This design was run with modified .lib files in place of the original ASAP7 PDK's. Gate delays, capacitances and power were changed (see the excerpt below), so these are not the results of the original ASAP7. The PDK's .lef, .gds and wire RC files are unchanged.

===== src/rtl/lsu_pkg.sv =====
// lsu_pkg: shared definitions for the load/store unit.
//   - size_e   : request size codes (byte / half / word / illegal)
//   - WE_*     : one-hot store strobe codes on the memory bus
//   - state_e  : LSU FSM state encoding (also exported as a debug output)
//   - is_aligned / we_code : small helpers used by the top level
package lsu_pkg;

    typedef enum logic [1:0] {
        SIZE_B = 2'd0,
        SIZE_H = 2'd1,
        SIZE_W = 2'd2,
        SIZE_X = 2'd3
    } size_e;

    localparam logic [2:0] WE_NONE = 3'b000;
    localparam logic [2:0] WE_WORD = 3'b001;
    localparam logic [2:0] WE_HALF = 3'b010;
    localparam logic [2:0] WE_BYTE = 3'b100;

    typedef enum logic [2:0] {
        ST_IDLE       = 3'd0,
        ST_ACCESS     = 3'd1,
        ST_WAIT       = 3'd2,
        ST_SPLIT_NEXT = 3'd3,
        ST_RESP       = 3'd4
    } state_e;

    // Bytes are always aligned; halves need addr[0] = 0; words need addr[1:0] = 0.
    function automatic logic is_aligned(size_e size, logic [1:0] offset);
        case (size)
            SIZE_B:  return 1'b1;
            SIZE_H:  return ~offset[0];
            SIZE_W:  return offset == 2'b00;
            default: return 1'b0;
        endcase
    endfunction

    function automatic logic [2:0] we_code(size_e size);
        case (size)
            SIZE_B:  return WE_BYTE;
            SIZE_H:  return WE_HALF;
            SIZE_W:  return WE_WORD;
            default: return WE_NONE;
        endcase
    endfunction

endpackage


===== src/rtl/lsu_if.sv =====
// lsu_req_if: execute-stage <-> LSU request/response channel.
//   master = execute stage, slave = LSU.
//   Handshake: a request transfers on a rising clk edge where req_valid and
//   req_ready are both 1; all req_* fields are captured on that edge and the
//   LSU ignores them afterwards. resp_valid is a one-cycle pulse with no
//   ready; resp_fault and resp_rdata are only meaningful while it is high.
// lsu_mem_if: LSU <-> memory decoder bus.
//   master = LSU, slave = memory. mem_rdata arrives already shifted right by
//   the byte offset of mem_addr.
interface lsu_req_if;
    logic        req_valid;
    logic        req_ready;
    logic        req_write;
    logic [1:0]  req_size;
    logic        req_signed;
    logic [31:0] req_addr;
    logic [31:0] req_wdata;
    logic        resp_valid;
    logic [31:0] resp_rdata;
    logic        resp_fault;

    modport master (
        output req_valid, req_write, req_size, req_signed, req_addr, req_wdata,
        input  req_ready, resp_valid, resp_rdata, resp_fault
    );
    modport slave (
        input  req_valid, req_write, req_size, req_signed, req_addr, req_wdata,
        output req_ready, resp_valid, resp_rdata, resp_fault
    );
endinterface

interface lsu_mem_if;
    logic [31:0] mem_addr;
    logic [2:0]  mem_write_enable;
    logic [31:0] mem_wdata;
    logic [31:0] mem_rdata;

    modport master (
        output mem_addr, mem_write_enable, mem_wdata,
        input  mem_rdata
    );
    modport slave (
        input  mem_addr, mem_write_enable, mem_wdata,
        output mem_rdata
    );
endinterface


===== src/rtl/lsu_extend.sv =====
// lsu_extend: combinational load-data formatter.
//   raw       : sampled (already offset-shifted or byte-assembled) load data
//   size      : access size; byte uses raw[7:0], half uses raw[15:0]
//   is_signed : 1 = sign-extend, 0 = zero-extend
//   result    : 32-bit extended value (word loads pass through)
module lsu_extend
    import lsu_pkg::*;
(
    input  logic [31:0] raw,
    input  size_e       size,
    input  logic        is_signed,
    output logic [31:0] result
);

    always_comb begin
        result = raw;
        case (size)
            SIZE_B:  result = {{24{is_signed & raw[7]}}, raw[7:0]};
            SIZE_H:  result = {{16{is_signed & raw[15]}}, raw[15:0]};
            default: result = raw;
        endcase
    end

endmodule


===== src/rtl/lsu.sv =====
// lsu: load/store unit, bus initiator toward the memory decoder.
// Ports:
//   clk, reset : clock, synchronous active-high reset
//   rq         : lsu_req_if.slave  - request/response from the execute stage
//   mb         : lsu_mem_if.master - memory bus (addr, one-hot strobe, data)
//   fsm_state  : current FSM state, for observation only
// Parameter:
//   MEM_LATENCY : extra cycles the address is held before mem_rdata is sampled
// Build option:
//   LSU_MISALIGNED_SPLIT_EN - when defined, misaligned half/word accesses are
//   split into sequential byte accesses; otherwise they fault with no bus cycle.
module lsu
    import lsu_pkg::*;
#(
    parameter int MEM_LATENCY = 0
)
(
    input  logic      clk,
    input  logic      reset,
    lsu_req_if.slave  rq,
    lsu_mem_if.master mb,
    output state_e    fsm_state
);

`ifdef LSU_MISALIGNED_SPLIT_EN
    localparam bit SPLIT_EN = 1'b1;
`else
    localparam bit SPLIT_EN = 1'b0;
`endif

    localparam int            CW       = (MEM_LATENCY > 1) ? $clog2(MEM_LATENCY) : 1;
    localparam logic [CW-1:0] LAT_LAST = CW'((MEM_LATENCY > 0) ? MEM_LATENCY - 1 : 0);

    state_e        state, state_next;
    logic [31:0]   addr_q, wdata_q, raw_q, ext_data;
    logic          write_q, signed_q, fault_q, split_q;
    size_e         size_q;
    logic [1:0]    idx_q;
    logic [CW-1:0] lat_q;

    size_e req_size_w;
    logic  accept, illegal, misaligned, sample, last_byte, bus_active;

    assign req_size_w = size_e'(rq.req_size);
    assign accept     = rq.req_valid && (state == ST_IDLE);
    assign illegal    = (req_size_w == SIZE_X);
    assign misaligned = !illegal && !is_aligned(req_size_w, rq.req_addr[1:0]);

    // Read data is taken on the last cycle the address is held: the ACCESS
    // cycle itself when there is no extra latency, else the last WAIT cycle.
    assign sample = ((state == ST_ACCESS) && (MEM_LATENCY == 0)) ||
                    ((state == ST_WAIT) && (lat_q == LAT_LAST));

    // A non-split access is its own last byte; a split one ends on byte 1 (half) or 3 (word).
    assign last_byte = !split_q || (idx_q == ((size_q == SIZE_H) ? 2'd1 : 2'd3));

    assign bus_active = (state == ST_ACCESS) || (state == ST_WAIT);

    // State register
    always_ff @(posedge clk) begin
        if (reset) state <= ST_IDLE;
        else       state <= state_next;
    end

    // Next-state logic
    always_comb begin
        state_next = state;
        case (state)
            ST_IDLE: begin
                if (accept) begin
                    if (illegal || (misaligned && !SPLIT_EN)) state_next = ST_RESP;
                    else                                      state_next = ST_ACCESS;
                end
            end
            ST_ACCESS: begin
                if (MEM_LATENCY != 0) state_next = ST_WAIT;
                else                  state_next = last_byte ? ST_RESP : ST_SPLIT_NEXT;
            end
            ST_WAIT: begin
                if (sample) state_next = last_byte ? ST_RESP : ST_SPLIT_NEXT;
            end
            ST_SPLIT_NEXT: state_next = ST_ACCESS;
            ST_RESP:       state_next = ST_IDLE;
            default:       state_next = ST_IDLE;
        endcase
    end

    // Request capture and datapath registers
    always_ff @(posedge clk) begin
        if (reset) begin
            addr_q   <= '0;
            wdata_q  <= '0;
            raw_q    <= '0;
            write_q  <= 1'b0;
            signed_q <= 1'b0;
            fault_q  <= 1'b0;
            split_q  <= 1'b0;
            size_q   <= SIZE_B;
            idx_q    <= '0;
            lat_q    <= '0;
        end else begin
            if (accept) begin
                addr_q   <= rq.req_addr;
                wdata_q  <= rq.req_wdata;
                write_q  <= rq.req_write;
                signed_q <= rq.req_signed;
                size_q   <= req_size_w;
                fault_q  <= illegal || (misaligned && !SPLIT_EN);
                split_q  <= misaligned && SPLIT_EN;
                idx_q    <= '0;
                raw_q    <= '0;
            end
            if (state == ST_ACCESS) lat_q <= '0;
            if (state == ST_WAIT)   lat_q <= lat_q + 1'b1;
            if (sample) begin
                // Split loads gather one byte per access into its final lane.
                if (split_q) raw_q[{idx_q, 3'b000} +: 8] <= mb.mem_rdata[7:0];
                else         raw_q <= mb.mem_rdata;
            end
            if (state == ST_SPLIT_NEXT) begin
                addr_q <= addr_q + 32'd1;
                idx_q  <= idx_q + 1'b1;
            end
        end
    end

    // Bus outputs: only driven while an access is in flight.
    always_comb begin
        mb.mem_addr         = '0;
        mb.mem_wdata        = '0;
        mb.mem_write_enable = WE_NONE;
        if (bus_active) begin
            mb.mem_addr  = addr_q;
            mb.mem_wdata = split_q ? {24'd0, wdata_q[{idx_q, 3'b000} +: 8]} : wdata_q;
        end
        // Strobe lasts exactly the ACCESS cycle so each store writes once.
        if ((state == ST_ACCESS) && write_q)
            mb.mem_write_enable = split_q ? WE_BYTE : we_code(size_q);
    end

    lsu_extend u_extend (
        .raw       (raw_q),
        .size      (size_q),
        .is_signed (signed_q),
        .result    (ext_data)
    );

    assign rq.req_ready  = (state == ST_IDLE);
    assign rq.resp_valid = (state == ST_RESP);
    assign rq.resp_fault = (state == ST_RESP) && fault_q;
    assign rq.resp_rdata = ((state == ST_RESP) && !fault_q && !write_q) ? ext_data : '0;
    assign fsm_state     = state;

endmodule


===== src/flat_wrapper.sv =====
// flat-port wrapper written by rule: the top's interface ports become plain ports
module lsu_flat import lsu_pkg::*;
#(
    parameter int MEM_LATENCY = 0
)
  (clk, reset, fsm_state, rq_req_valid, rq_req_write, rq_req_size, rq_req_signed, rq_req_addr, rq_req_wdata, rq_req_ready, rq_resp_valid, rq_resp_rdata, rq_resp_fault, mb_mem_addr, mb_mem_write_enable, mb_mem_wdata, mb_mem_rdata);
  lsu_req_if rq_i ();
  lsu_mem_if mb_i ();
  input  logic clk;
  input  logic reset;
  output state_e fsm_state;
  input wire logic [$bits(rq_i.req_valid)-1:0] rq_req_valid;
  input wire logic [$bits(rq_i.req_write)-1:0] rq_req_write;
  input wire logic [$bits(rq_i.req_size)-1:0] rq_req_size;
  input wire logic [$bits(rq_i.req_signed)-1:0] rq_req_signed;
  input wire logic [$bits(rq_i.req_addr)-1:0] rq_req_addr;
  input wire logic [$bits(rq_i.req_wdata)-1:0] rq_req_wdata;
  output wire logic [$bits(rq_i.req_ready)-1:0] rq_req_ready;
  output wire logic [$bits(rq_i.resp_valid)-1:0] rq_resp_valid;
  output wire logic [$bits(rq_i.resp_rdata)-1:0] rq_resp_rdata;
  output wire logic [$bits(rq_i.resp_fault)-1:0] rq_resp_fault;
  output wire logic [$bits(mb_i.mem_addr)-1:0] mb_mem_addr;
  output wire logic [$bits(mb_i.mem_write_enable)-1:0] mb_mem_write_enable;
  output wire logic [$bits(mb_i.mem_wdata)-1:0] mb_mem_wdata;
  input wire logic [$bits(mb_i.mem_rdata)-1:0] mb_mem_rdata;
  assign rq_i.req_valid = rq_req_valid;
  assign rq_i.req_write = rq_req_write;
  assign rq_i.req_size = rq_req_size;
  assign rq_i.req_signed = rq_req_signed;
  assign rq_i.req_addr = rq_req_addr;
  assign rq_i.req_wdata = rq_req_wdata;
  assign rq_req_ready = rq_i.req_ready;
  assign rq_resp_valid = rq_i.resp_valid;
  assign rq_resp_rdata = rq_i.resp_rdata;
  assign rq_resp_fault = rq_i.resp_fault;
  assign mb_mem_addr = mb_i.mem_addr;
  assign mb_mem_write_enable = mb_i.mem_write_enable;
  assign mb_mem_wdata = mb_i.mem_wdata;
  assign mb_i.mem_rdata = mb_mem_rdata;
  lsu #(.MEM_LATENCY(MEM_LATENCY)) u_core (.clk(clk), .reset(reset), .rq(rq_i), .mb(mb_i), .fsm_state(fsm_state));
endmodule

===== config.mk =====
export PLATFORM = asap7
export DESIGN_NAME = lsu_flat
export DESIGN_NICKNAME = d
export VERILOG_FILES = /design/src/rtl/lsu_pkg.sv /design/src/rtl/lsu_if.sv /design/src/rtl/lsu_extend.sv /design/src/rtl/lsu.sv /design/src/flat_wrapper.sv
export SDC_FILE = /design/constraint.sdc
export NUM_CORES = 1
export LEC_CHECK = 0
export BUFFER_PORTS_ARGS = -buffer_cell BUFx2_ASAP7_75t_R
export CAP_MARGIN = 10
export CORE_MARGIN = 1
export CORE_UTILIZATION = 45
export CORNER = TC
export DETAILED_ROUTE_END_ITERATION = 10
export GPL_TIMING_DRIVEN = 0
export HOLD_SLACK_MARGIN = 8.0
export MAX_ROUTING_LAYER = M5
export PLACE_DENSITY = 0.75
export SYNTH_ARGS = -nofsm -noshare
export SYNTH_HDL_FRONTEND = slang
export SYNTH_SLANG_ARGS = --single-unit
export TC_NLDM_LIB_FILES = /design/modified/asap7sc7p5t_AO_RVT_TT_nldm_211120.lib /design/modified/asap7sc7p5t_INVBUF_RVT_TT_nldm_220122.lib /design/modified/asap7sc7p5t_OA_RVT_TT_nldm_211120.lib /design/modified/asap7sc7p5t_SIMPLE_RVT_TT_nldm_211120.lib /design/modified/asap7sc7p5t_SEQ_RVT_TT_nldm_220123.lib
export TNS_END_PERCENT = 20

===== constraint.sdc =====
# times in ps, capacitances in fF
create_clock -name clk -period 550 [get_ports clk]
set_input_delay 27.5 -clock clk [delete_from_list [all_inputs] [get_ports clk]]
set_output_delay 27.5 -clock clk [all_outputs]
set_load 2 [all_outputs]

===== asap7_excerpts/config.mk =====
# From asap7/config.mk (excerpt)
# The design's config.mk overrides what is set with ?=.
export DONT_USE_CELLS          = *x1p*_ASAP7* *xp*_ASAP7*
export DONT_USE_CELLS          += SDF* ICG*
export MIN_ROUTING_LAYER       ?= M2
export MIN_CLK_ROUTING_LAYER   ?= M4
export MAX_ROUTING_LAYER       ?= M7

===== asap7_excerpts/tech.lef =====
# From asap7/lef/asap7_tech_1x_201209.lef (excerpt)
LAYER M1
  TYPE ROUTING ;
  DIRECTION VERTICAL ;
  PITCH 0.036 ;
  WIDTH 0.018 ;
END M1
LAYER M2
  TYPE ROUTING ;
  DIRECTION HORIZONTAL ;
  WIDTH 0.018 ;
  PITCH 0.045 0.036 ;
END M2
LAYER M3
  TYPE ROUTING ;
  DIRECTION VERTICAL ;
  PITCH 0.036 ;
  WIDTH 0.018 ;
END M3
LAYER M4
  TYPE ROUTING ;
  DIRECTION HORIZONTAL ;
  PITCH 0.048 ;
  WIDTH 0.024 ;
END M4
LAYER M5
  TYPE ROUTING ;
  DIRECTION VERTICAL ;
  PITCH 0.048 ;
  WIDTH 0.024 ;
END M5
LAYER M6
  TYPE ROUTING ;
  DIRECTION HORIZONTAL ;
  PITCH 0.064 ;
  WIDTH 0.032 ;
END M6
LAYER M7
  TYPE ROUTING ;
  DIRECTION VERTICAL ;
  PITCH 0.064 ;
  WIDTH 0.032 ;
  TYPE ROUTING ;
  DIRECTION VERTICAL ;
END M7
# From asap7/lef/asap7sc7p5t_28_R_1x_220121a.lef (excerpt)
SITE asap7sc7p5t
  CLASS CORE ;
  SIZE 0.054 BY 0.270 ;
END asap7sc7p5t

===== asap7_excerpts/setRC.tcl =====
# From asap7/setRC.tcl (excerpt)
# kohm/um and fF/um, for estimates until the routed wires are extracted.
set_layer_rc -layer M2 -resistance 4.62311E-02 -capacitance 1.84542E-01
set_layer_rc -layer M3 -resistance 3.63251E-02 -capacitance 1.53955E-01
set_layer_rc -layer M4 -resistance 2.03083E-02 -capacitance 1.89434E-01
set_layer_rc -layer M5 -resistance 1.93005E-02 -capacitance 1.71593E-01
set_layer_rc -layer M6 -resistance 1.18619E-02 -capacitance 1.76146E-01
set_layer_rc -layer M7 -resistance 1.25311E-02 -capacitance 1.47030E-01
set_wire_rc -signal -resistance 3.23151E-02 -capacitance 1.73323E-01
set_wire_rc -clock -resistance 5.13971E-02 -capacitance 1.44549E-01

===== asap7_excerpts/modified/cells.lib =====
/* Modified .lib (not the original ASAP7 values) */
/* An excerpt, not the whole library; the values are the modified ones that the flow read. Cells:
   for some kinds of gate, the type with the most total area after synthesis (run 1). Some cells of
   the worst setup path after synthesis (run 1) are included. Some of that path's arcs have their
   delay table, with only the index points near the path's slews and loads. The other tables are
   samples, cut to their first index points. All files have the units and conditions of the first.
   Other cells, attributes and tables are omitted. */
/* /design/modified/asap7sc7p5t_AO_RVT_TT_nldm_211120.lib (modified) */
library (asap7sc7p5t_AO_RVT_TT_nldm_211120) {
  delay_model : table_lookup;
  capacitive_load_unit (1,ff);
  leakage_power_unit : "1pW";
  time_unit : "1ps";
  voltage_unit : "1V";
  nom_voltage : 0.7;
  lu_table_template (delay_template_7x7_x1) {
    variable_1 : input_net_transition;
    variable_2 : total_output_net_capacitance;
  }
  cell (AO32x1_ASAP7_75t_R) {
    area : 0.11664;
    leakage_power () {
      value : 89.211;
    }
    pin (Y) {
      direction : output;
      function : "(A1 * A2 * A3) + (B1 * B2)";
      timing () {
        related_pin : "A1";
        timing_sense : positive_unate;
        timing_type : combinational;
        cell_rise (delay_template_7x7_x1) {
          index_1 ("5, 10");
          index_2 ("0.72, 1.44, 2.88");
          values ( \
            "28.1592, 32.8296, 41.0122", \
            "29.8049, 34.5435, 42.7232" \
          );
        }
      }
    }
    pin (A1) {
      direction : input;
      capacitance : 0.678239;
    }
    pin (A2) {
      direction : input;
      capacitance : 0.562777;
    }
    pin (A3) {
      direction : input;
      capacitance : 0.628191;
    }
    pin (B1) {
      direction : input;
      capacitance : 0.598119;
    }
    pin (B2) {
      direction : input;
      capacitance : 0.54153;
    }
  }
}
/* /design/modified/asap7sc7p5t_INVBUF_RVT_TT_nldm_220122.lib (modified) */
library (asap7sc7p5t_INVBUF_RVT_TT_nldm_211120) {
  lu_table_template (delay_template_7x7_x1) {
    variable_1 : input_net_transition;
    variable_2 : total_output_net_capacitance;
  }
  cell (BUFx2_ASAP7_75t_R) {
    area : 0.0729;
    leakage_power () {
      value : 151.433;
    }
    pin (Y) {
      direction : output;
      function : "A";
    }
    pin (A) {
      direction : input;
      capacitance : 0.544965;
    }
  }
  cell (BUFx3_ASAP7_75t_R) {
    area : 0.08748;
    pin (Y) {
      direction : output;
      function : "A";
      timing () {
        related_pin : "A";
        timing_sense : positive_unate;
        timing_type : combinational;
        cell_fall (delay_template_7x7_x1) {
          index_1 ("10, 20, 40");
          index_2 ("5.76, 11.52, 23.04");
          values ( \
            "35.7557, 45.5644, 64.2296", \
            "41.12, 50.6799, 69.3278", \
            "50.5943, 60.4395, 78.9117" \
          );
        }
      }
    }
    pin (A) {
      direction : input;
      capacitance : 0.642182;
    }
  }
  cell (INVx1_ASAP7_75t_R) {
    area : 0.04374;
    leakage_power () {
      value : 39.9039;
    }
    pin (Y) {
      direction : output;
      function : "!A";
    }
    pin (A) {
      direction : input;
      capacitance : 0.917493;
    }
  }
  cell (INVx3_ASAP7_75t_R) {
    area : 0.0729;
    pin (Y) {
      direction : output;
      function : "!A";
      timing () {
        related_pin : "A";
        timing_sense : negative_unate;
        timing_type : combinational;
        cell_fall (delay_template_7x7_x1) {
          index_1 ("40, 80");
          index_2 ("5.76, 11.52");
          values ( \
            "39.5804, 55.7536", \
            "52.9272, 75.2897" \
          );
        }
      }
    }
    pin (A) {
      direction : input;
      capacitance : 2.61495;
    }
  }
}
/* /design/modified/asap7sc7p5t_OA_RVT_TT_nldm_211120.lib (modified) */
library (asap7sc7p5t_OA_RVT_TT_nldm_211120) {
  lu_table_template (delay_template_7x7_x1) {
    variable_1 : input_net_transition;
    variable_2 : total_output_net_capacitance;
  }
  power_lut_template (power_template_7x7_x1) {
    variable_1 : input_transition_time;
    variable_2 : total_output_net_capacitance;
  }
  cell (OA211x2_ASAP7_75t_R) {
    area : 0.11664;
    leakage_power () {
      value : 218.655;
    }
    pin (Y) {
      direction : output;
      function : "(A1 * B * C) + (A2 * B * C)";
      timing () {
        related_pin : "A1";
        timing_sense : positive_unate;
        timing_type : combinational;
        cell_rise (delay_template_7x7_x1) {
          index_1 ("5, 10, 20");
          index_2 ("1.44, 2.88");
          values ( \
            "44.8046, 51.9351", \
            "47.2044, 54.3437", \
            "52.4757, 59.5892" \
          );
        }
      }
      internal_power () {
        related_pin : "C";
        when : "(!A1 * A2 * B)";
        rise_power (power_template_7x7_x1) {
          index_1 ("5, 10, 20");
          index_2 ("1.44, 2.88");
          values ( \
            "0.147785, 0.15264", \
            "0.146237, 0.151201", \
            "0.145135, 0.149718" \
          );
        }
      }
    }
    pin (A1) {
      direction : input;
      capacitance : 0.654043;
    }
    pin (A2) {
      direction : input;
      capacitance : 0.692657;
    }
    pin (B) {
      direction : input;
      capacitance : 0.527708;
    }
    pin (C) {
      direction : input;
      capacitance : 0.541968;
    }
  }
}
/* /design/modified/asap7sc7p5t_SIMPLE_RVT_TT_nldm_211120.lib (modified) */
library (asap7sc7p5t_SIMPLE_RVT_TT_nldm_211120) {
  lu_table_template (delay_template_7x7_x1) {
    variable_1 : input_net_transition;
    variable_2 : total_output_net_capacitance;
  }
  power_lut_template (power_template_7x7_x1) {
    variable_1 : input_transition_time;
    variable_2 : total_output_net_capacitance;
  }
  cell (AND2x2_ASAP7_75t_R) {
    area : 0.08748;
    leakage_power () {
      value : 161.769;
    }
    pin (Y) {
      direction : output;
      function : "(A * B)";
      timing () {
        related_pin : "A";
        timing_sense : positive_unate;
        timing_type : combinational;
        cell_rise (delay_template_7x7_x1) {
          index_1 ("5, 10, 20");
          index_2 ("1.44, 2.88");
          values ( \
            "22.7611, 26.9582", \
            "24.1799, 28.3643", \
            "26.8839, 31.0612" \
          );
        }
      }
    }
    pin (A) {
      direction : input;
      capacitance : 0.66699;
    }
    pin (B) {
      direction : input;
      capacitance : 0.726324;
    }
  }
  cell (NAND2x1_ASAP7_75t_R) {
    area : 0.08748;
    leakage_power () {
      value : 89.4108;
    }
    pin (Y) {
      direction : output;
      function : "(!A) + (!B)";
      timing () {
        related_pin : "A";
        timing_sense : negative_unate;
        timing_type : combinational;
        cell_rise (delay_template_7x7_x1) {
          index_1 ("5, 10, 20");
          index_2 ("0.72, 1.44");
          values ( \
            "12.6601, 16.2764", \
            "14.7528, 18.4879", \
            "19.2159, 22.8805" \
          );
        }
      }
    }
    pin (A) {
      direction : input;
      capacitance : 1.46547;
    }
    pin (B) {
      direction : input;
      capacitance : 1.46569;
    }
  }
  cell (NOR2x1_ASAP7_75t_R) {
    area : 0.08748;
    leakage_power () {
      value : 78.7803;
    }
    pin (Y) {
      direction : output;
      function : "(!A * !B)";
      internal_power () {
        related_pin : "B";
        rise_power (power_template_7x7_x1) {
          index_1 ("5, 10");
          index_2 ("0.72, 1.44");
          values ( \
            "0.164218, 0.167437", \
            "0.159012, 0.163964" \
          );
        }
      }
    }
    pin (A) {
      direction : input;
      capacitance : 1.49203;
    }
    pin (B) {
      direction : input;
      capacitance : 1.5156;
    }
  }
  cell (NOR2x2_ASAP7_75t_R) {
    area : 0.1458;
    pin (Y) {
      direction : output;
      function : "(!A * !B)";
      timing () {
        related_pin : "A";
        timing_sense : negative_unate;
        timing_type : combinational;
        cell_rise (delay_template_7x7_x1) {
          index_1 ("20, 40, 80");
          index_2 ("1.44, 2.88");
          values ( \
            "22.6258, 28.15", \
            "28.0201, 34.6514", \
            "34.9665, 43.7424" \
          );
        }
      }
    }
    pin (A) {
      direction : input;
      capacitance : 2.87688;
    }
    pin (B) {
      direction : input;
      capacitance : 3.05574;
    }
  }
  cell (OR4x1_ASAP7_75t_R) {
    area : 0.10206;
    leakage_power () {
      value : 87.0504;
    }
    pin (Y) {
      direction : output;
      function : "(A) + (B) + (C) + (D)";
      timing () {
        related_pin : "D";
        timing_sense : positive_unate;
        timing_type : combinational;
        cell_fall (delay_template_7x7_x1) {
          index_1 ("20, 40, 80, 160");
          index_2 ("0.72, 1.44");
          values ( \
            "70.0017, 77.2217", \
            "76.0413, 83.2403", \
            "84.709, 92.1329", \
            "96.9857, 104.848" \
          );
        }
      }
    }
    pin (A) {
      direction : input;
      capacitance : 0.608098;
    }
    pin (B) {
      direction : input;
      capacitance : 0.562892;
    }
    pin (C) {
      direction : input;
      capacitance : 0.558733;
    }
    pin (D) {
      direction : input;
      capacitance : 0.578577;
    }
  }
  cell (TIELOx1_ASAP7_75t_R) {
    area : 0.04374;
    leakage_power () {
      value : 1.42381;
    }
    pin (L) {
      direction : output;
      function : "0";
    }
  }
}
/* /design/modified/asap7sc7p5t_SEQ_RVT_TT_nldm_220123.lib (modified) */
library (asap7sc7p5t_SEQ_RVT_TT_nldm_220123) {
  lu_table_template (delay_template_7x7) {
    variable_1 : input_net_transition;
    variable_2 : total_output_net_capacitance;
  }
  power_lut_template (passive_power_template_7x1) {
    variable_1 : input_transition_time;
  }
  cell (DFFHQNx1_ASAP7_75t_R) {
    area : 0.2916;
    leakage_power () {
      value : 181.492;
    }
    pin (QN) {
      direction : output;
      function : "IQN";
      timing () {
        related_pin : "CLK";
        timing_sense : non_unate;
        timing_type : rising_edge;
        cell_rise (delay_template_7x7) {
          index_1 ("5, 10");
          index_2 ("2.88, 5.76");
          values ( \
            "72.2308, 88.333", \
            "74.3276, 90.4277" \
          );
        }
      }
    }
    pin (CLK) {
      direction : input;
      capacitance : 0.678872;
      internal_power () {
        when : "(!D * !QN)";
        fall_power (passive_power_template_7x1) {
          index_1 ("5, 10");
          values ( \
            "0.338564, 0.336539" \
          );
        }
      }
    }
    pin (D) {
      direction : input;
      capacitance : 0.799115;
    }
    ff (IQN,IQNN) {
      clocked_on : "CLK";
      next_state : "!D";
    }
  }
}

# results with the modified .lib
# Yosys cells after proc, flatten, opt, wreduce, memory -nomap -nowiden
# Index checks and enable logic that the tools add are counted.
[totals] elab_cells=66 input_bits=103 ff_bits=105
[op_classes] mux=18 bitwise_logic=4 n_reduce_logical=22 n_addsub=2 n_eq_ne=11
[ops] cell="32-bit 2-to-1 mux" n=8
[ops] cell="32-bit one-hot mux with 2 select lines" n=1
[ops] cell="32-bit by 1-bit adder with 32-bit output (second input constant)" n=1
[ops] cell="3-bit 2-to-1 mux" n=4
[ops] cell="3-bit one-hot mux with 4 select lines" n=1
[ops] cell="3-bit one-hot mux with 3 select lines" n=1
[ops] cell="1-bit logical AND" n=7
[ops] cell="2-bit == test (second input constant)" n=3
[ops] cell="3-bit by 2-bit == test with 1-bit output (second input constant)" n=2
[ops] cell="2-bit zero test" n=3
[ops] cell="2-bit by 1-bit == test with 1-bit output (second input constant)" n=2
[ops] cell="1-bit zero test" n=4
[ops] cell="2-bit by 1-bit != test with 1-bit output (second input constant)" n=2
[ops] cell="2-bit nonzero test" n=2
[ops] cell="3-bit by 1-bit == test with 1-bit output (second input constant)" n=1
[ops] cell="3-bit == test (second input constant)" n=1
[ops] cell="3-bit zero test" n=1
[ops] cell="1-bit logical OR" n=3
[ops] cell="1-bit one-hot mux with 3 select lines" n=1
[ops] cell="3-bit nonzero test" n=1
[ops] cell="1-bit bitwise AND" n=2
[ops] cell="1-bit 2-to-1 mux" n=2
[ops] cell="1-bit NOT" n=2
[ops] cell="2-bit AND reduction" n=1
[ops] cell="1-bit adder (second input constant)" n=1

# Depth between registers and ports, before layout
# Gate-level depths: netlist (run 1).
[logic_depth] word_depth=8 ltp_mapped=6 depth_no_buf=4

# Hierarchy
# From an unflattened synthesis (run 1), not the netlist that was laid out.
[hier_totals] cells_unflattened=553 hier_area_um2=71.952
[modules_own_cells] mod="lsu" n_inst=1 cells_per_inst=509 area_each_um2=66.747
[modules_own_cells] mod="lsu_extend" n_inst=1 cells_per_inst=44 area_each_um2=5.205

# Least setup slack after synthesis (run 1)
# No wires, ideal clock.
[synth_timing] kind="register -> output" from="register u_core.state[0], in the netlist u_core.fsm_state[0]" to="output rq_resp_rdata[14]" t_required_ps=522.5 stages_incl_launch_ff=6 slack_ps=164.3 arrival_time_ps=358.2 n_path_buf=2 path_cell_list="DFFHQNx1 > INVx3 > OR4x1 > BUFx3 > BUFx12f > NOR2x2"
[synth_between] elab_chain_len=4
[synth_rtl] item="from (decl)" line_no="lsu.sv:34" source="state_e state, state_next;"
[synth_rtl] item="from (signal assigned)" line_no="lsu.sv:62" source="else state <= state_next;"
[synth_rtl] item="3-bit == test" line_no="lsu.sv:151" source="assign rq.resp_rdata = ((state == ST_RESP) && !fault_q && !write_q) ? ext_data : '0;"
[synth_rtl] item="1-bit logical AND (2 in a row)" line_no="lsu.sv:151"
[synth_rtl] item="32-bit 2-to-1 mux" line_no="lsu.sv:151"
[synth_rtl] item="to (decl)" line_no="flat_wrapper.sv:20" source="output wire logic [$bits(rq_i.resp_rdata)-1:0] rq_resp_rdata;"
# Every way passes these cells.

# Worst setup path after layout (run 1)
[layout_timing] from="register u_core.state[2], in the netlist u_core.fsm_state[2]" to="output rq_resp_rdata[4]"
# Same word-level chain as after synthesis.

# The excerpt's cells in the synthesized netlist (run 1)
[synth_cell_usage] cell="DFFHQNx1" n=103 area_um2=30.035
[synth_cell_usage] cell="OA211x2" n=68 area_um2=7.932
[synth_cell_usage] cell="NOR2x1" n=88 area_um2=7.698
[synth_cell_usage] cell="NAND2x1" n=67 area_um2=5.861
[synth_cell_usage] cell="AO32x1" n=33 area_um2=3.849
[synth_cell_usage] cell="AND2x2" n=35 area_um2=3.062
[synth_cell_usage] cell="BUFx2" n=38 area_um2=2.770
[synth_cell_usage] cell="INVx1" n=38 area_um2=1.662
[synth_cell_usage] cell="NOR2x2" n=10 area_um2=1.458
[synth_cell_usage] cell="BUFx3" n=6 area_um2=0.525
[synth_cell_usage] cell="OR4x1" n=2 area_um2=0.204
[synth_cell_usage] cell="INVx3" n=1 area_um2=0.073
[synth_cell_usage] cell="TIELOx1" n=1 area_um2=0.044
[synth_cell_usage] cell="other types (14)" n=52 area_um2=5.526
[synth_cell_usage] cell="all cells" n=542 area_um2=70.698

# Cell delays on the worst setup path before layout (run 1)
# No wires, ideal clock.
[synth_path_start] kind="register -> output" launch_clk_at_ps=0.0
[synth_path_arcs] cell="DFFHQNx1" arc="CLK to QN" edge_in_out="rise to rise" in_slew_ps=0.0 fanout=4 load_fF=5.46 arc_delay_ps=84.6 out_arrival_ps=84.6
[synth_path_arcs] cell="INVx3" arc="A to Y" edge_in_out="rise to fall" in_slew_ps=70.5 fanout=10 load_fF=7.57 arc_delay_ps=56.3 out_arrival_ps=140.9
[synth_path_arcs] cell="OR4x1" arc="D to Y" edge_in_out="fall to fall" in_slew_ps=64.2 fanout=1 load_fF=0.64 arc_delay_ps=80.5 out_arrival_ps=221.4
[synth_path_arcs] cell="BUFx3" arc="A to Y" edge_in_out="fall to fall" in_slew_ps=24.9 fanout=7 load_fF=11.34 arc_delay_ps=52.8 out_arrival_ps=274.2
[synth_path_arcs] cell="BUFx12f" arc="A to Y" edge_in_out="fall to fall" in_slew_ps=43.8 fanout=10 load_fF=30.11 arc_delay_ps=54.5 out_arrival_ps=328.6
[synth_path_arcs] cell="NOR2x2" arc="A to Y" edge_in_out="fall to rise" in_slew_ps=36.4 fanout=1 load_fF=2.00 arc_delay_ps=29.6 out_arrival_ps=358.2
[synth_capture] arrival_time_ps=358.2 t_required_ps=522.5 slack_ps=164.3

# results with the modified .lib
==> results.md, run 1 <==
- Top post-synthesis cells by area: DFFHQNx1 42%, OA211x2 11%, NOR2x1 11%
- M3 wire len: 944 µm
- DRC errors left: 0
- Number of global-route vias before repair: 6,558
- Area of the multi-input gates: 34.34 µm²
- Req. time, crit path: 523 ps
- Site Rows: 46
- Fin. Hold Viols: 0
- Mapped Cells: 542
- Crit path DAT: 504 ps
- CORE AREA: 154.9 µm²
- Synth Cell Area: 70.70 µm²
- Reg area: 30.06 µm²
- GP Congestion: 0.5969
- DIE AREA: 211.2 µm²
- IO buf count: 205
- Final global-route overflow total: 0
- P per Cell Area: 3824 mW/mm²
- Int Pwr: 0.2282 mW
- Sw Share: 43.32%
- Diodes inserted: 0
- Max clock buf depth: 2
- Post-layout min period: 532.0 ps
- Sequential fraction of the synthesis area: 42.48%
- Max-slew violations: 0
- CTS tree: done
- Via count: 6,609
- First-pass detailed-route iteration total: 4
- Max cap viols: 0
- Worst-Margin Slew: 121.1 ps
- CTS H-tree depth: 3
- Worst hold-check path type: in2reg
- Peak VDD IR: 0.001422 V
- Worst-path clk slew: 49 ps
- Area share of the largest cell type after synthesis: 42.48%
- Net count, final: 1,069
- Switching Power: 0.1745 mW
- R2r setup slk: 154 ps
- Final Non-Filler Cells: 1,063
- Flops & latches, synth: 103
- Most frequent cells in the layout: 447 x BUFx2, 101 x DFFHQNx1, 88 x NOR2x1
- LEAKAGE: 100.4 nW
- Die Ht: 14.53 µm
- Largest net degree at the start of global routing: 16
- Placed Area: 88.33 µm²
- Max frequency: 1880 MHz
- Status: finished, final reports clean
- Synthesized area per cell: 0.1304 µm²
- Die Wd: 14.53 µm
- Clk root buf: BUFx4
- # clock sinks: 103
- Post-route ant nets: 0
- Initial Util: 45.63%
- Final Setup Violations: 0
- Clock Latency Late Sink: 104 ps
- WL/cell: 1.844 µm
- Synthesized net count: 645
- Commonest non-fill, non-tap cell in the layout: BUFx2
- Flop pwr share: 39.5%
- WS Path Type: reg2out
- DP HPWL: 1359 µm
- CP Max Fanout: 10
- Clk network pwr share: 33.1%
- Finished Cell Area: 105.3 µm²
- Clock Skews: 5.813 ps
- First-pass GRT wire length: 3026 µm
- Global-route total usage across every layer: 14.36%
- Post-synth top area cell: DFFHQNx1
- M4 Wirelength: 235 µm
- Max_slew headroom: 62.17%
- Fillers: 821
- Io pins: 208
- Placed Instances: 839
- Syn. warnings: 1
- M2 WL: 684 µm
- CP Capture Type: output port
- Post-Route Utilization: 67.99%
- Final period util: 96.73%
- Layout cell share with drive strength beyond 1: 64.47%
- Startpoint Class: register
- Post-synthesis cell type count: 27
- Comb pwr share: 27.4%
- Syn-to-layout area delta: 49.00%
- 1st-iter DRT viols: 134
- Drt total wl: 1960 µm
- CTS Buf Count: 9
- Average vias per placed instance: 6.217
## per-stage QoR
step / hold WS [ps] / TNS (ps) / power (mW) / worst slack (ps)
2_1_floorplan: 24.27 / 0 / 0.2318 / 164.3
3_3_place_gp: 61.55 / 0 / 0.2528 / 115.4
3_5_place_dp: 62.12 / 0 / 0.2542 / 112.5
4_1_cts: -29.54 / 0 / 0.4000 / 14.23
5_1_grt: 14.55 / -0.7060 / 0.4163 / -0.6690
6_report: 18.68 / 0 / 0.4029 / 18.01
## worst max-delay path: stages, from the launching register on
cell and delay [ps]:
DFFHQNx1 81, BUFx3 59, OR4x1 78, BUFx3 53
BUFx12f 55, NOR2x2 24, BUFx2 39
## synthesized netlist by cell type
| master | instances |
|---|---|
| TIELOx1 | 1 |
| INVx3 | 1 |
| BUFx2 | 38 |
| OR4x1 | 2 |
| NOR2x1 | 88 |
| AND2x4 | 1 |
| BUFx3 | 6 |
| NOR2x2 | 10 |
| INVx1 | 38 |
| OA211x2 | 68 |
| DFFHQNx1 | 103 |
| BUFx6f | 1 |
| AND2x2 | 35 |
| AO32x1 | 33 |
| AND3x1 | 6 |
| OA21x2 | 24 |
| NAND2x2 | 1 |
| BUFx4f | 6 |
| OR3x1 | 1 |
| AO21x1 | 6 |
| BUFx12f | 1 |
| INVx4 | 1 |
| NAND2x1 | 67 |
| OAI21x1 | 1 |
| AOI211x1 | 1 |
| AND3x2 | 1 |
| INVx2 | 1 |
## repair_timing
item                                    4_1_cts  5_1_grt
hold endpoints to repair                    103       17
resized for setup                             1        3
setup buffers                                 2        0
endpoints found under the setup margin       64       32
hold buffers                                173       33
## power groups by stage
stage	registers [mW]	logic [mW]	clock network, mW
after floorplan	0.164	0.0683	0
after global placement	0.164	0.0884	0
after detailed placement	0.165	0.0896	0
after CTS	0.159	0.106	0.135
after global routing	0.160	0.116	0.140
final	0.159	0.110	0.133
## logic make-up after synthesis
group,Yosys count,synth area share (%)
AND/OR/NAND/NOR,212,27.28
AO/OA/AOI/OAI,133,21.28
flip-flops,103,42.48
buffers and inverters,93,8.888
other,1,0.06187
## routing by layer
layer,vias up,GRT usage (%),part of all wire (%)
M1,2662,-,-
M2,3383,22.47,35
M3,459,22.00,48
M4,105,5.258,12
M5,0,4.268,4.9
M6,0,-,0
M7,-,-,0
## final cells by class
type / count / share of cell area, %
tie: 1 / 0.04152
sequential: 103 / 28.54
multi-input combinational: 345 / 32.60
tap: 92 / 2.547
clock buffer: 13 / 1.481
clock inverter: 3 / 0.1938
inverter: 41 / 1.785
buffer: 52 / 4.208
timing repair buffer: 413 / 28.61
## final timing paths
path | depth (start not counted) | from | end
worst max register to register | 6 | u_core.fsm_state[0] | u_core.raw_q[24]
worst min-delay path | 5 | reset | u_core.fsm_state[2]
worst max-delay path | 6 | u_core.fsm_state[2] | rq_resp_rdata[4]
worst min register to register | 3 | u_core.raw_q[14] | u_core.raw_q[14]
## registers in the layout, summed over array words and instances (netlist names)
register / count
u_core.addr_q: 32
u_core.wdata_q: 32
u_core.signed_q: 1
u_core.write_q: 1
u_core.raw_q: 32
u_core.size_q: 2
u_core.fault_q: 1
u_core.fsm_state: 2
No activity file was read; power rests on OpenSTA's default activity.
==> run 2: changes to the inputs <==
--- a/config.mk
+++ b/config.mk
@@ -9,5 +9,5 @@
 export CAP_MARGIN = 10
 export CORE_MARGIN = 1
-export CORE_UTILIZATION = 45
+export CORE_UTILIZATION = 47
 export CORNER = TC
 export DETAILED_ROUTE_END_ITERATION = 10
@@ -15,5 +15,5 @@
 export HOLD_SLACK_MARGIN = 8.0
 export MAX_ROUTING_LAYER = M5
-export PLACE_DENSITY = 0.75
+export PLACE_DENSITY = 0.78
 export SYNTH_ARGS = -nofsm -noshare
 export SYNTH_HDL_FRONTEND = slang
==> constraint.sdc (replaced) <==
# times in ps, capacitances in fF
create_clock -name clk -period 550 [get_ports clk]
set_input_delay 110 -clock clk [delete_from_list [all_inputs] [get_ports clk]]
set_output_delay 110 -clock clk [all_outputs]
set_load 2 [all_outputs]
# results with the modified .lib
==> results.md, run 2 (same netlist as run 1, synthesis figures left out) <==
- Status: finished, violations left
- Failing checks: negative setup slack
- Top layer in use: M5
- CP peak stage delay: 96 ps (+15 ps)
- DP HPWL: 1327 µm (-2.3%)
- Flop pwr share: 41.0% (+1.5 points)
- Setup WS pre-CTS: 29.72 ps (-82.73 ps)
- Max_slew headroom: 63.16% (+0.99 points)
- Post-Route Utilization: 63.27% (-4.7 points)
- Clock Latency Late Sink: 105 ps (about the same)
- Startpoint Class: register
- RSZ-0062 raised after global routing: yes
- Fillers: 787 (-4.1%)
- Initial Util: 47.68% (+2.0 points)
- Most frequent cells in the layout: 222 x BUFx2, 101 x DFFHQNx1, 88 x NOR2x1
- Final Setup Violations: 26 (+26)
- Syn-to-layout area delta: 32.71%
- Global-route total usage across every layer: 13.26% (-1.1 points)
- Clk root buf: BUFx4
- Max-slew violations: 0 (unchanged)
- # clock sinks: 103 (unchanged)
- Post-route ant nets: 0 (unchanged)
- Site Rows: 45 (-2.2%)
- Max clock buf depth: 2 (unchanged)
- Commonest non-fill, non-tap cell in the layout: BUFx2
- Placed Area: 88.27 µm² (about the same)
- LEAKAGE: 95.00 nW (-5.4%)
- Switching Power: 0.1670 mW (-4.3%)
- Reg area: 30.06 µm² (unchanged)
- Largest regs: u_core.addr_q x32, u_core.raw_q x32, u_core.wdata_q x32
- Max frequency: 1772 MHz (-5.7%)
- Slowest CP cell: DFFHQNx2
- Post-layout min period: 564.4 ps (+32.45 ps)
- Worst-path clk slew: 49 ps (about the same)
- Max cap viols: 0 (unchanged)
- Hold Path Stages: 2 (-3)
- Die Ht: 14.26 µm (-1.9%)
- Comb pwr share: 24.6% (-2.8 points)
- Kind of cell adding the most delay to the critical path: buffers and inverters
- DIE AREA: 203.5 µm² (-3.7%)
- WL/cell: 1.975 µm (+7.1%)
- Placed Instances: 837 (-0.24%)
- Peak VDD IR: 0.001482 V (+4.2%)
- Fin. Hold Viols: 0 (unchanged)
- 1st-iter DRT viols: 106 (-21%)
- Int Pwr: 0.2213 mW (-3.0%)
- Layout cell share with drive strength beyond 1: 56.39% (-8.1 points)
- Final WS setup: -14.44 ps (-32.45 ps)
- Crit-path cells: INVx2 -> OR4x1 -> BUFx3 -> OA21x2 -> NOR2x2 -> BUFx3
- Reg2Reg Depth: 7 (+1)
- Number of global-route vias before repair: 5,687 (-13%)
- IO buf count: 205 (unchanged)
- Final period util: 102.6% (+5.9 points)
- CP Max Fanout: 8 (-2)
- HP Start: reset
- CTS Buf Count: 9 (unchanged)
- Final global-route overflow total: 0 (unchanged)
- M3 wire len: 764 µm (-19%)
- Total power: 0.3883 mW (-3.6%)
- Crit path DAT: 454 ps (-50 ps)
- Die Wd: 14.26 µm (-1.9%)
- Area of the multi-input gates: 34.51 µm² (+0.51%)
- Hold Path Sink: u_core.fsm_state[2]
- Diodes inserted: 0 (unchanged)
- First-pass detailed-route iteration total: 3 (-1)
- M4 Wirelength: 217 µm (-7.7%)
- Finished Cell Area: 93.82 µm² (-11%)
- CP Capture Type: output port
- P per Cell Area: 4139 mW/mm² (+8.2%)
- GP Congestion: 0.6242 (+4.6%)
- Req. time, crit path: 440 ps (-82 ps)
- Average vias per placed instance: 6.651 (+7.0%)
- DRC errors left: 0 (unchanged)
- CTS H-tree depth: 3 (unchanged)
- FF-to-FF End: u_core.raw_q[28]
- Sw Share: 42.99% (-0.33 points)
- M2 WL: 646 µm (-5.6%)
- CP most frequent cell: BUFx3
- Worst hold-check path type: in2reg
- Worst-Margin Slew: 117.9 ps (-3.165 ps)
- Via count: 5,800 (-12%)
- CORE AREA: 148.3 µm² (-4.3%)
- Clock Skews: 5.968 ps (+0.1548 ps)
- Buf+Inv Stages, Crit Path: 3 (-1)
- CTS tree: done
- WS Path Type: reg2out
- Final Non-Filler Cells: 872 (-18%)
- R2r setup slk: 124 ps (-31 ps)
- Drt total wl: 1722 µm (-12%)
- Largest net degree at the start of global routing: 16 (unchanged)
- Hold buffers post-CTS: 0 (-100%)
- Reg-to-reg critical path startpoint: u_core.fsm_state[0]
- Io pins: 208 (unchanged)
- First-pass GRT wire length: 2717 µm (-10%)
- Clk network pwr share: 34.4% (+1.3 points)
- Instance count on the critical path: 6 (unchanged)
- Net count, final: 880 (-18%)
[run 2: power by group through the flow]
stage               logic (mW)  clock network, mW  registers [mW]
floorplan               0.0683                  0           0.164
global placement        0.0882                  0           0.164
detailed placement      0.0895                  0           0.165
CTS                     0.0950              0.136           0.159
global route            0.0999              0.142           0.160
finish                  0.0955              0.134           0.159
[run 2: area by class of cell]
cell class	count	share of cell area [%]
Tap cell	90	2.797
Clock inverter	3	0.2020
Tie cell	1	0.04662
Inverter	41	2.036
Multi-Input combinational cell	345	36.78
Clock buffer	13	1.756
Timing Repair Buffer	225	18.43
Sequential cell	103	32.04
Buffer	51	5.905
[run 2: worst register-to-register path, stage delays in order, from the launching register on]
cell      delay, ps
DFFHQNx2         89
INVx3            35
BUFx3            43
BUFx3            38
OAI21x1          55
BUFx2            75
AO32x1           52
AND2x2           27
[run 2: stage by stage]
step	TNS, ps	hold slack, ps
6_report	-196.0	23.31
5_1_grt	-630.2	17.09
4_1_cts	-259.1	20.62
3_5_place_dp	0	116.0
3_3_place_gp	0	115.8
2_1_floorplan	0	106.7
[run 2: worst max path at each step]
| stage | slack (ps) | start | endpoint |
|---|---|---|---|
| detailed placement | 30 | u_core.fsm_state[0] | rq_resp_rdata[5] |
| finish | -14 | u_core.size_q[0] | rq_resp_rdata[15] |
| global placement | 33 | u_core.fsm_state[0] | rq_resp_rdata[0] |
| CTS | -15 | u_core.size_q[0] | rq_resp_rdata[15] |
| global route | -31 | u_core.size_q[0] | rq_resp_rdata[15] |
| floorplan | 82 | u_core.fsm_state[0] | rq_resp_rdata[14] |
[run 2: what timing repair did]
item                                    CTS  global route
pin swaps                                 1             1
resized for setup                        55             5
endpoints found under the setup margin   97            76
setup buffers                            15             2
gates cloned                              3             0
endpoints found under the hold margin     0             0
[run 2: per-layer routing]
| layer | track usage [%] | up-vias |
|---|---|---|
| M2 | 21.27 | 2981 |
| M3 | 18.99 | 419 |
| M7 | - | - |
| M6 | - | 0 |
| M4 | 5.660 | 116 |
| M5 | 4.324 | 0 |
| M1 | - | 2284 |
==> run 3: changes to the inputs <==
Settings changed: CTS_BUF_LIST set to BUFx16f_ASAP7_75t_R.
# results with the modified .lib
==> results.md, run 3 (same netlist as run 1, synthesis figures left out) <==
- Status: finished, final reports clean
- Site Rows: 45 (unchanged)
- Drt total wl: 1685 µm (-2.1%)
- Worst-path clk slew: 21 ps (-29 ps)
- Die Wd: 14.26 µm (unchanged)
- Diodes inserted: 0 (unchanged)
- CTS tree: done
- Number of global-route vias before repair: 5,564 (-2.2%)
- Crit-path cells: BUFx2 -> BUFx4f -> NOR2x1 -> OA21x2 -> BUFx2
- Req. time, crit path: 440 ps (about the same)
- Worst-Margin Slew: 117.5 ps (-0.3819 ps)
- IO buf count: 205 (unchanged)
- Worst hold-check path type: in2reg
- GP Congestion: 0.6242 (unchanged)
- LEAKAGE: 90.40 nW (-4.8%)
- M2 WL: 633 µm (-2.0%)
- Layout cell share with drive strength beyond 1: 55.53% (-0.87 points)
- Fillers: 798 (+1.4%)
- RSZ-0062 raised after global routing: no
- # clock sinks: 103 (unchanged)
- First-pass GRT wire length: 2675 µm (-1.5%)
- Most frequent cells in the layout: 241 x BUFx2, 101 x DFFHQNx1, 88 x NOR2x1
- Global-route total usage across every layer: 13.00% (-0.25 points)
- WS Path Type: reg2out
- Final Setup Violations: 0 (-100%)
- CP peak stage delay: 75 ps (-21 ps)
- CTS H-tree depth: 3 (unchanged)
- First-pass detailed-route iteration total: 4 (+1)
- Post-Route Utilization: 62.52% (-0.76 points)
- DRC errors left: 0 (unchanged)
- CTS Buf Count: 9 (unchanged)
- CP Capture Type: output port
- CP Max Fanout: 10 (+2)
- Max frequency: 1863 MHz (+5.1%)
- Hold buffers post-CTS: 0 (unchanged)
- Initial Util: 47.68% (unchanged)
- Commonest non-fill, non-tap cell in the layout: BUFx2
- Average vias per placed instance: 6.671 (+0.29%)
- Slowest CP cell: BUFx2
- Max clock buf depth: 2 (unchanged)
- Largest regs: u_core.addr_q x32, u_core.raw_q x32, u_core.wdata_q x32
- Via count: 5,730 (-1.2%)
- Max_slew headroom: 63.28% (+0.12 points)
- Die Ht: 14.26 µm (unchanged)
- Io pins: 208 (unchanged)
- Clock Latency Late Sink: 74 ps (-30 ps)
- Hold Path Stages: 2 (unchanged)
- Final period util: 97.61% (-5.0 points)
- Clk root buf: BUFx16f
- Startpoint Class: register
- Peak VDD IR: 0.002072 V (+40%)
- Crit path DAT: 427 ps (-28 ps)
- Max cap viols: 0 (unchanged)
- Reg2Reg Depth: 6 (-1)
- P per Cell Area: 4763 mW/mm² (+15%)
- DP HPWL: 1327 µm (unchanged)
- Final global-route overflow total: 0 (unchanged)
- Net count, final: 867 (-1.5%)
- CORE AREA: 148.3 µm² (unchanged)
- Placed Area: 88.27 µm² (unchanged)
- 1st-iter DRT viols: 111 (+4.7%)
- CP most frequent cell: BUFx2
- Finished Cell Area: 92.70 µm² (-1.2%)
- WL/cell: 1.962 µm (-0.67%)
- Post-route ant nets: 0 (unchanged)
- Post-layout min period: 536.8 ps (-27.60 ps)
- Clock Skews: 5.498 ps (-0.4700 ps)
- Max-slew violations: 0 (unchanged)
- DIE AREA: 203.5 µm² (unchanged)
- Fin. Hold Viols: 0 (unchanged)
- Syn-to-layout area delta: 31.12%
- Setup tns final: 0 ps (+196.0 ps)
- Largest net degree at the start of global routing: 17 (+1)
- M3 wire len: 740 µm (-3.1%)
- M4 Wirelength: 226 µm (+4.1%)
run 3: final cells by class:
type	count	area, µm²	share of cell area (%)
plain buffers	50	4.593	4.954
clock buffers	9	2.887	3.114
clock inverters	7	0.4082	0.4404
inverters	41	1.925	2.076
multi-input cells	345	34.35	37.06
flip-flops and latches	103	30.06	32.43
well taps	90	2.624	2.831
tie cells	1	0.04374	0.04718
repair buffers	213	15.80	17.05
run 3: timing repair:
item | in CTS | in global routing
resized for setup | 19 | 5
setup buffers | 4 | 2
endpoints found under the setup margin | 76 | 76
gates cloned | 1 | 1
run 3: critical path, delay by kind of cell (launching register included):
| family | cells | cell delay, ps |
|---|---|---|
| buffers and inverters | 3 | 181 |
| flip-flops | 1 | 70 |
| AO/OA/AOI/OAI | 1 | 55 |
| AND/OR/NAND/NOR | 1 | 40 |
run 3: power by group:
group          total [mW]  switching (mW)  internal, mW
Clock               0.190           0.106        0.0838
Sequential          0.160          0.0183         0.142
Combinational      0.0912          0.0562        0.0349
run 3: worst paths after layout:
check                                          from                  end  slack (ps)
worst max-delay path               u_core.size_q[1]    rq_resp_rdata[23]          13
worst min-delay path                          reset  u_core.fsm_state[2]          62
worst min register to register     u_core.raw_q[14]     u_core.raw_q[14]         119
worst max register to register  u_core.fsm_state[0]   u_core.wdata_q[23]         141
run 3: metrics by stage:
stage | power [mW] | instances | hold slack [ps] | worst slack [ps]
finish | 0.4415 | 859 | 61.93 | 13.16
global route | 0.4556 | 859 | 59.87 | 2.649
CTS | 0.4430 | 857 | 61.22 | 0.4765
detailed placement | 0.2542 | 837 | 116.0 | 29.72
global placement | 0.2526 | 837 | 115.8 | 33.03
floorplan | 0.2318 | 542 | 106.7 | 81.81
run 3: routing by layer:
| metal | GRT usage [%] | part of all wire, % |
|---|---|---|
| M5 | 3.607 | 5.0 |
| M4 | 6.061 | 13 |
| M3 | 18.40 | 44 |
| M7 | - | 0 |
| M6 | - | 0 |
| M2 | 21.23 | 38 |
